--- src/rtl/hci_ecc_err_tracker_pkg.sv ---
// Shared types for the TCDM ECC error tracker: the per-response error flag record
// and helpers that fold it into single/multi error classes.
package hci_ecc_err_tracker_pkg;

    localparam int unsigned HCI_ECC_ERR_W = 4;

    typedef struct packed {
        logic meta_multi;
        logic meta_single;
        logic data_multi;
        logic data_single;
    } hci_ecc_err_t;

    function automatic logic ecc_is_single(input hci_ecc_err_t err);
        return err.data_single | err.meta_single;
    endfunction

    function automatic logic ecc_is_multi(input hci_ecc_err_t err);
        return err.data_multi | err.meta_multi;
    endfunction

endpackage

--- src/rtl/hci_ecc_addr_fifo.sv ---
// Outstanding-request address FIFO: pushes granted request addresses, pops one per
// response handshake, and bypasses the same-cycle push address when popped empty.
module hci_ecc_addr_fifo #(
    parameter int unsigned AW    = 32,
    parameter int unsigned DEPTH = 8
) (
    input  logic          clk_i,
    input  logic          rst_ni,
    input  logic          clear_i,
    input  logic          push_i,
    input  logic [AW-1:0] push_data_i,
    input  logic          pop_i,
    output logic [AW-1:0] pop_data_o,
    output logic          full_o,
    output logic          empty_o
);

    localparam int unsigned IW = $clog2(DEPTH);
    localparam int unsigned PW = IW + 1;

    logic [PW-1:0] wptr;
    logic [PW-1:0] rptr;
    logic [AW-1:0] mem [DEPTH];
    logic          push_acc;
    logic          pop_acc;

    assign empty_o = (wptr == rptr);
    assign full_o  = (wptr[IW] != rptr[IW]) && (wptr[IW-1:0] == rptr[IW-1:0]);

    // A pop frees the slot a full-FIFO push reuses; an empty pop only consumes the bypassed push.
    assign push_acc = push_i & (~full_o | pop_i);
    assign pop_acc  = pop_i & (~empty_o | push_i);

    assign pop_data_o = empty_o ? (push_i ? push_data_i : '0) : mem[rptr[IW-1:0]];

    always_ff @(posedge clk_i) begin
        if (push_acc && !clear_i) begin
            mem[wptr[IW-1:0]] <= push_data_i;
        end
    end

    always_ff @(posedge clk_i or negedge rst_ni) begin
        if (!rst_ni) begin
            wptr <= '0;
            rptr <= '0;
        end else if (clear_i) begin
            wptr <= '0;
            rptr <= '0;
        end else begin
            if (push_acc) wptr <= wptr + PW'(1);
            if (pop_acc)  rptr <= rptr + PW'(1);
        end
    end

endmodule

--- src/rtl/hci_ecc_err_tracker.sv ---
// ECC error tracker beside the TCDM initiator port: correlates flagged responses
// with request addresses, counts errors, captures the first one and flags uncorrectables.
module hci_ecc_err_tracker
    import hci_ecc_err_tracker_pkg::*;
#(
    parameter int unsigned AW              = 32,
    parameter int unsigned CNT_W           = 16,
    parameter int unsigned ADDR_FIFO_DEPTH = 8
) (
    input  logic                     clk_i,
    input  logic                     rst_ni,
    input  logic                     clear_i,
    input  logic                     enable_i,
    input  logic                     tcdm_req_i,
    input  logic                     tcdm_gnt_i,
    input  logic [AW-1:0]            tcdm_add_i,
    input  logic                     tcdm_r_valid_i,
    input  logic                     tcdm_r_ready_i,
    input  logic                     r_data_single_err_i,
    input  logic                     r_data_multi_err_i,
    input  logic                     r_meta_single_err_i,
    input  logic                     r_meta_multi_err_i,
    output logic [CNT_W-1:0]         single_cnt_o,
    output logic [CNT_W-1:0]         multi_cnt_o,
    output logic                     first_err_valid_o,
    output logic [AW-1:0]            first_err_addr_o,
    output logic [HCI_ECC_ERR_W-1:0] first_err_type_o,
    output logic                     irq_o,
    output logic                     overflow_o,
    output logic                     underflow_o
);

    localparam logic [CNT_W-1:0] CNT_MAX = '1;

    function automatic logic [CNT_W-1:0] sat_inc(input logic [CNT_W-1:0] cnt, input logic inc);
        if (inc && (cnt != CNT_MAX)) return cnt + CNT_W'(1);
        return cnt;
    endfunction

    logic          push;
    logic          pop;
    logic          fifo_full;
    logic          fifo_empty;
    logic [AW-1:0] pop_addr_p0;
    hci_ecc_err_t  err_p0;
    logic          vld_p0;
    logic          single_p0;
    logic          multi_p0;

    logic [CNT_W-1:0] single_cnt_p1;
    logic [CNT_W-1:0] multi_cnt_p1;
    logic             first_vld_p1;
    logic [AW-1:0]    first_addr_p1;
    hci_ecc_err_t     first_type_p1;
    logic             irq_p1;
    logic             overflow_p1;
    logic             underflow_p1;

    assign push = tcdm_req_i & tcdm_gnt_i;
    assign pop  = tcdm_r_valid_i & tcdm_r_ready_i;

    assign err_p0 = '{meta_multi:  r_meta_multi_err_i,
                      meta_single: r_meta_single_err_i,
                      data_multi:  r_data_multi_err_i,
                      data_single: r_data_single_err_i};

    // Stage p0: response handshake with its correlated address and error class
    assign vld_p0    = pop & enable_i;
    assign single_p0 = vld_p0 & ecc_is_single(err_p0);
    assign multi_p0  = vld_p0 & ecc_is_multi(err_p0);

    hci_ecc_addr_fifo #(
        .AW    (AW),
        .DEPTH (ADDR_FIFO_DEPTH)
    ) i_addr_fifo (
        .clk_i       (clk_i),
        .rst_ni      (rst_ni),
        .clear_i     (clear_i),
        .push_i      (push),
        .push_data_i (tcdm_add_i),
        .pop_i       (pop),
        .pop_data_o  (pop_addr_p0),
        .full_o      (fifo_full),
        .empty_o     (fifo_empty)
    );

    // Stage p1: counters, first-error record, interrupt and sticky FIFO flags
    always_ff @(posedge clk_i or negedge rst_ni) begin
        if (!rst_ni) begin
            single_cnt_p1 <= '0;
            multi_cnt_p1  <= '0;
            first_vld_p1  <= 1'b0;
            first_addr_p1 <= '0;
            first_type_p1 <= '0;
            irq_p1        <= 1'b0;
            overflow_p1   <= 1'b0;
            underflow_p1  <= 1'b0;
        end else if (clear_i) begin
            single_cnt_p1 <= '0;
            multi_cnt_p1  <= '0;
            first_vld_p1  <= 1'b0;
            first_addr_p1 <= '0;
            first_type_p1 <= '0;
            irq_p1        <= 1'b0;
            overflow_p1   <= 1'b0;
            underflow_p1  <= 1'b0;
        end else begin
            single_cnt_p1 <= sat_inc(single_cnt_p1, single_p0);
            multi_cnt_p1  <= sat_inc(multi_cnt_p1, multi_p0);
            irq_p1        <= multi_p0;
            overflow_p1   <= overflow_p1 | (push & fifo_full & ~pop);
            underflow_p1  <= underflow_p1 | (pop & fifo_empty);
            if (!first_vld_p1 && (single_p0 || multi_p0)) begin
                first_vld_p1  <= 1'b1;
                first_addr_p1 <= pop_addr_p0;
                first_type_p1 <= err_p0;
            end
        end
    end

    assign single_cnt_o      = single_cnt_p1;
    assign multi_cnt_o       = multi_cnt_p1;
    assign first_err_valid_o = first_vld_p1;
    assign first_err_addr_o  = first_addr_p1;
    assign first_err_type_o  = first_type_p1;
    assign irq_o             = irq_p1;
    assign overflow_o        = overflow_p1;
    assign underflow_o       = underflow_p1;

endmodule

--- config.mk ---
export PLATFORM = ihp-sg13g2
export DESIGN_NAME = hci_ecc_err_tracker
export DESIGN_NICKNAME = d
export VERILOG_FILES = /design/src/rtl/hci_ecc_err_tracker_pkg.sv /design/src/rtl/hci_ecc_addr_fifo.sv /design/src/rtl/hci_ecc_err_tracker.sv
export SDC_FILE = /design/constraint.sdc
export NUM_CORES = 1
export LEC_CHECK = 0
export BUFFER_PORTS_ARGS = -buffer_cell sg13g2_buf_1
export CAP_MARGIN = 30
export CELL_PAD_IN_SITES_DETAIL_PLACEMENT = 0
export CELL_PAD_IN_SITES_GLOBAL_PLACEMENT = 1
export CORE_MARGIN = 20
export CORE_UTILIZATION = 51
export DETAILED_ROUTE_END_ITERATION = 6
export GPL_TIMING_DRIVEN = 0
export PLACE_DENSITY_LB_ADDON = 0.1
export RECOVER_POWER = 100
export SYNTH_ARGS = -nofsm -noshare
export SYNTH_HDL_FRONTEND = slang
export SYNTH_SLANG_ARGS = --single-unit
--- constraint.sdc ---
create_clock -name clk_i -period 1.5 [get_ports clk_i]
set_input_delay 0 -clock clk_i [delete_from_list [all_inputs] [get_ports clk_i]]
set_output_delay 0 -clock clk_i [all_outputs]
set_load 0.01 [all_outputs]
==> results of run 1 <==
==> worst max-delay path: stages, from the launching register on <==
cell,delay [ps]
dfrbpq_1,190
buf_8,80
buf_16,70
xnor2_1,100
buf_1,110
buf_1,80
nand4_1,140
buf_4,150
buf_1,130
buf_2,180
nand3_1,70
nand3_1,70
==> per-layer routing <==
metal	vias up	share of wire, %
Metal1	5442	-
Metal2	4884	53
Metal3	126	46
Metal4	2	1.4
Metal5	-	0.029
==> cell usage after synthesis, drive strengths merged <==
cell type,instances,share of area (%)
or2,5,0.16
and3,5,0.22
o21ai,12,0.38
nor2b,4,0.13
nand2,52,1.3
or4,1,0.050
and4,4,0.20
mux2,289,18
or3,4,0.18
nor2,36,0.90
dfrbpq,336,57
nor4,7,0.34
nand2b,5,0.16
inv,10,0.19
nand3b,1,0.044
tiehi,1,0.025
a22oi,2,0.075
nand4,40,1.5
and2,10,0.31
nand3,87,2.7
buf,126,5.2
a21oi,26,0.85
xor2,6,0.30
xnor2,20,1.0
nor3,15,0.49
mux4,64,8.4
==> power by group through the flow <==
stage	logic, W	registers, W	clock network, W
after global routing	0.00182	0.0133	0.00812
after detailed placement	0.00152	0.0133	0
after global placement	0.00143	0.0133	0
after CTS	0.00164	0.0132	0.00776
final	0.00169	0.0132	0.00774
after floorplan	0.00111	0.0132	0
==> per-stage QoR <==
| step | total power [W] | TNS [ps] |
|---|---|---|
| CTS | 0.0226 | 0 |
| detailed placement | 0.0149 | -125460 |
| finish | 0.0226 | 0 |
| floorplan | 0.0144 | 0 |
| global placement | 0.0148 | -79250 |
| global route | 0.0232 | -613 |
==> flip-flops by register name, indices dropped and copies added (netlist names), 4 cells and up <==
name and flops:
i_addr_fifo.wptr 4, i_addr_fifo.rptr 4, first_err_type_o 4, single_cnt_o 16
i_addr_fifo.mem 256, multi_cnt_o 16, first_err_addr_o 32
==> final cells by class <==
type	count	area, um2	area share, %
Sequential cell	336	16500	45.2
Multi-Input combinational cell	695	11000	30.1
Timing Repair Buffer	256	3010	8.27
Clock buffer	57	2390	6.56
Tie cell	256	1860	5.10
Buffer	124	1660	4.55
Inverter	10	54.4	0.150
==> kinds of logic (layout without fill, tap and decap cells) <==
logic type,count (synthesis),in the layout,share of synthesized area (%)
mux,353,353,26.5
flops,336,336,56.8
simple gates,276,276,8.70
buf+inv,136,447,5.42
compound gates,40,40,1.30
xor+xnor,26,26,1.30
other cells,1,256,0.0250
==> final timing paths <==
kind / from / end / slack (ps) / depth (start not counted)
min in group asynchronous: rst_ni / first_err_addr_o[6] / 120 / 2
worst min register to register: first_err_type_o[0] / first_err_type_o[0] / 300 / 2
worst min-delay path: r_data_multi_err_i / irq_o / 40 / 3
max in group asynchronous: rst_ni / i_addr_fifo.wptr[3] / 740 / 5
worst max register to register: i_addr_fifo.rptr[1] / first_err_addr_o[11] / 20 / 11
worst max-delay path: i_addr_fifo.rptr[1] / first_err_addr_o[11] / 20 / 11
==> what timing repair did <==
action                                 4_1_cts  5_1_grt
gates resized for setup                    128       33
hold buffers                                37        0
setup endpoints to repair                  295      226
endpoints found under the hold margin       37        0
setup buffers                                3       18
pin swaps                                    5       11
==> results.sh, run 1 <==
export IMPL_status="complete, no violations"
export IMPL_instances_no_fill=1734
export IMPL_synth_seq_cells=336
export IMPL_max_freq_ghz=0.677
export IMPL_htree_levels=3
export IMPL_num_antenna_cells=0
export IMPL_cts_tree="built"
export IMPL_die_area_um2=77500
export IMPL_grt_overflow_total=0
export IMPL_synthCells=1168
export IMPL_post_dp_hpwl_um=43600
export IMPL_num_rows=62
export IMPL_power_frac_comb_pct=7.4
export IMPL_worstPathRequired_ps=1690
export IMPL_area_growth_pct=25.5
export IMPL_placed_cell_area_um2=32300
export IMPL_use_metal2_pct=23.8
export IMPL_yosysSeqAreaShare_pct=56.8
export IMPL_drt_initial_drc_count=362
export IMPL_drc=0
export IMPL_grtUsagemetal3_pct=16.7
export IMPL_fin_crit_sh_pct=98.5
export IMPL_io_pins=116
export IMPL_initial_core_util_pct=52.0
export IMPL_stdcell_area_um2=36400
export IMPL_grt_util_all_layers_pct=9.97
export IMPL_clk_pin_slew_worst_paths_ps=30
export IMPL_syn_avg_cell_area_um2=24.8
export IMPL_critPathArrivalTime_ps=1670
export IMPL_wl_metal4_um=853
export IMPL_netlist_area_um2=29000
export IMPL_port_buffers=82
export IMPL_clock_sinks=336
export IMPL_die_h_um=278
export IMPL_leakage_nw=1500
export IMPL_place_congestion=0.484
export IMPL_worst_setup_path_type="flop to flop"
export IMPL_grt_first_pass_wirelength_um=88100
export IMPL_drive_gt1_share_pct=10.3
export IMPL_crit_path_end_kind="flop"
export IMPL_fin_ws_ps=21.9
export IMPL_post_drt_wl_per_cell_um=34.1
export IMPL_vias=10500
export IMPL_ys_warn_count=1
export IMPL_clock_path_buffers=3
export IMPL_maxCapViolations=0
export IMPL_drv_fanout=0
export IMPL_cp_start_kind="flop"
export IMPL_ant_nets=0
export IMPL_viasPerCell=6.03
export IMPL_nFillCells=2522
export IMPL_busiest_layer="Metal2"
export IMPL_antenna_found_initial=0
export IMPL_cp_max_fo=8
export IMPL_die_w_um=278
export IMPL_n_tap_cell=0
export IMPL_insertion_delay_ps=320
export IMPL_p_seq_share_pct=58.4
export IMPL_drt_wl_total_um=59100
export IMPL_worst_pin_slew_ps=377
export IMPL_nNetsFinal=1774
export IMPL_finalSetupViolCount=0
export IMPL_switching_share_pct=16.0
export IMPL_clock_skew_ps=9.13
export IMPL_switching_power_w=0.00363
export IMPL_grt_pass1_vias=11400
export IMPL_slew_headroom_pct=85.0
export IMPL_grt_max_degree=9
export IMPL_final_hold_violation_count=0
export IMPL_synth_cell_types=33
export IMPL_pre_cts_slack_ps=-682
export IMPL_max_vdd_ir_drop_mv=8.68
export IMPL_drt_metal2_wl_um=31000
export IMPL_hp_class="input port to flop"
export IMPL_grtUsagemetal4_pct=0.200
export IMPL_root_buffer="buf_8"
export IMPL_dpl_cell_count=1621
export IMPL_cts_buffers=51
export IMPL_holdWs_ps=44.4
export IMPL_first_pass_iters=4
export IMPL_power_density_nw_per_um2=622
export IMPL_route_metal3_wl_um=27200
export IMPL_internal_power_w=0.0190
export IMPL_period_minus_slack_ps=1480
export IMPL_final_cell_mix="335 x dfrbpq_1, 289 x mux2_1, 256 x tiehi, 231 x buf_1, 87 x nand3_1"
export IMPL_finish_utilization_pct=65.2
export IMPL_coreArea_um2=55800
export IMPL_slew_violations=0
export IMPL_pwr_share_clk_pct=34.2
export IMPL_layout_commonest_cell="dfrbpq_1"
Note: power is estimated with default switching activity, not from simulation.
==> run 2, diff against run 1 <==
--- a/config.mk
+++ b/config.mk
@@ -14,7 +14,6 @@
 export DETAILED_ROUTE_END_ITERATION = 6
 export GPL_TIMING_DRIVEN = 0
 export PLACE_DENSITY_LB_ADDON = 0.1
-export RECOVER_POWER = 100
 export SYNTH_ARGS = -nofsm -noshare
 export SYNTH_HDL_FRONTEND = slang
 export SYNTH_SLANG_ARGS = --single-unit
==> run 2 against run 1 <==
Effect of this change: flip-flop and latch count unchanged; clock-buffer cell count unchanged; non-clock buffer count is the same; die area did not move; wire length is 0.12% lower; hold slack better by 6.6 ps; first-iteration DRC count fell by 3.3%; largest cell class unchanged.
==> results.sh, run 2 (same netlist as run 1, synthesis figures left out) <==
export IMPL_status="complete, no violations"
export IMPL_worstPathRequired_ps=1690
export IMPL_die_w_um=278
export IMPL_die_area_um2=77500
export IMPL_grt_overflow_total=0
export IMPL_insertion_delay_ps=320
export IMPL_crit_path_end_kind="flop"
export IMPL_htree_levels=3
export IMPL_post_dp_hpwl_um=43600
export IMPL_final_hold_violation_count=0
export IMPL_vias=10400
export IMPL_period_minus_slack_ps=1470
export IMPL_clock_skew_ps=10.1
export IMPL_critPathBufInv=7
export IMPL_stdcell_area_um2=36400
export IMPL_die_h_um=278
export IMPL_port_buffers=82
export IMPL_layout_commonest_cell="dfrbpq_1"
export IMPL_critPathArrivalTime_ps=1660
export IMPL_finalSetupViolCount=0
export IMPL_root_buffer="buf_8"
export IMPL_worst_pin_slew_ps=390
export IMPL_clock_sinks=336
export IMPL_cts_buffers=51
export IMPL_slowest_delay_ps=190
export IMPL_p_seq_share_pct=58.4
export IMPL_grt_max_degree=9
export IMPL_drt_metal2_wl_um=30800
export IMPL_initial_core_util_pct=52.0
export IMPL_drc=0
export IMPL_worst_setup_path_type="flop to flop"
export IMPL_drive_gt1_share_pct=10.3
export IMPL_ant_nets=0
export IMPL_route_metal3_wl_um=27100
export IMPL_placed_cell_area_um2=32300
export IMPL_maxCapViolations=0
export IMPL_holdWs_ps=51.0
export IMPL_leakage_nw=1500
export IMPL_cts_tree="built"
export IMPL_slew_headroom_pct=84.5
export IMPL_reg2reg_from="i_addr_fifo.rptr[1]"
export IMPL_cp_start_kind="flop"
export IMPL_grt_util_all_layers_pct=9.97
export IMPL_cp_top_family="buffers and inverters"
export IMPL_viasPerCell=6.02
export IMPL_coreArea_um2=55800
export IMPL_largest_reg_flops=256
export IMPL_max_freq_ghz=0.680
export IMPL_fin_crit_sh_pct=98.1
export IMPL_critPathSlowestCell="dfrbpq_1"
export IMPL_num_rows=62
export IMPL_internal_power_w=0.0190
export IMPL_crit_chain="buf_8 -> buf_16 -> xnor2_1 -> buf_1 -> buf_1 -> nand4_1 -> buf_4 -> buf_1 -> buf_2 -> nand3_1 -> nand3_1"
export IMPL_power_density_nw_per_um2=622
export IMPL_wl_metal4_um=1090
export IMPL_area_growth_pct=25.6
export IMPL_drv_fanout=0
export IMPL_clk_pin_slew_worst_paths_ps=30
export IMPL_max_vdd_ir_drop_mv=8.68
export IMPL_antenna_found_initial=0
export IMPL_grt_first_pass_wirelength_um=88100
export IMPL_hp_class="input port to flop"
export IMPL_num_antenna_cells=0
export IMPL_nNetsFinal=1774
export IMPL_drt_wl_total_um=59000
export IMPL_final_cell_mix="335 x dfrbpq_1, 289 x mux2_1, 256 x tiehi, 231 x buf_1, 87 x nand3_1"
export IMPL_nFillCells=2522
export IMPL_pwr_share_clk_pct=34.2
export IMPL_grt_pass1_vias=11400
export IMPL_io_pins=116
export IMPL_hp_start="r_data_multi_err_i"
export IMPL_place_congestion=0.484
export IMPL_clock_path_buffers=3
export IMPL_crit_path_frequent_cell="buf_1"
export IMPL_drt_initial_drc_count=350
export IMPL_n_tap_cell=0
export IMPL_first_pass_iters=4
export IMPL_slew_violations=0
export IMPL_switching_share_pct=16.0
export IMPL_switching_power_w=0.00363
export IMPL_power_frac_comb_pct=7.4
export IMPL_cp_max_fo=8
export IMPL_post_drt_wl_per_cell_um=34.0
export IMPL_final_setup_tns_ps=0
export IMPL_startpoint="i_addr_fifo.rptr[1]"
==> run 2: changes by cell type in the layout (fill, tap and decap cells not counted) <==
| cell | previous run | this run |
|---|---|---|
| nor4_1 | 6 | 5 |
| nor4_2 | 1 | 2 |
==> run 2: per-layer routing <==
metal	vias up	share of wire (%)	GRT usage, %
Metal5	-	0	0
Metal4	0	1.9	0.200
Metal1	5443	-	-
Metal3	139	46	16.7
Metal2	4856	52	23.8
==> run 2: per-stage QoR <==
| stage | total power (W) | utilization [%] | instances | setup slack, ps |
|---|---|---|---|---|
| after detailed placement | 0.0149 | 57.9 | 1621 | -682 |
| after floorplan | 0.0144 | - | 1423 | 163 |
| final | 0.0226 | 65.3 | 1734 | 29.1 |
| after CTS | 0.0226 | 64.4 | 1718 | 1.50 |
| after global routing | 0.0232 | 65.3 | 1734 | -26.6 |
| after global placement | 0.0148 | 56.4 | 1505 | -1010 |
==> run 2: path summary, 6_finish.rpt <==
| check | to | slack, ps | depth (start not counted) |
|---|---|---|---|
| worst max-delay path | first_err_addr_o[11] | 30 | 11 |
| worst min-delay path | irq_o | 50 | 3 |
| worst max register to register | first_err_addr_o[11] | 30 | 11 |
| worst min register to register | first_err_type_o[1] | 300 | 2 |
| max in group asynchronous | i_addr_fifo.wptr[3] | 740 | 5 |
| min in group asynchronous | first_err_addr_o[6] | 130 | 2 |
==> run 2: what timing repair did <==
| action | 4_1_cts | 5_1_grt |
|---|---|---|
| hold buffers | 37 | 0 |
| setup endpoints to repair | 295 | 226 |
| setup buffers | 3 | 18 |
| endpoints found under the hold margin | 37 | 0 |
| gates resized for setup | 128 | 33 |
| pin swaps | 5 | 11 |
==> run 2: final cells by class <==
cell class	count	area, um2	share of cell area (%)
buffer	124	1660	4.55
multi-input combinational	695	11000	30.2
tie	256	1860	5.10
sequential	336	16500	45.2
clock buffer	57	2390	6.56
inverter	10	54.4	0.149
timing repair buffer	256	3010	8.27
==> run 2: worst min-delay path, cell delays in order <==
cell	delay [ps]
buf_1	70
nor2_1	110
nor3_1	100
==> run 2: power groups by stage <==
stage,combinational [W],clock [W],sequential (W)
6_report,0.00168,0.00774,0.0132
4_1_cts,0.00164,0.00776,0.0132
2_1_floorplan,0.00111,0,0.0132
5_1_grt,0.00182,0.00812,0.0133
3_3_place_gp,0.00143,0,0.0133
3_5_place_dp,0.00152,0,0.0133
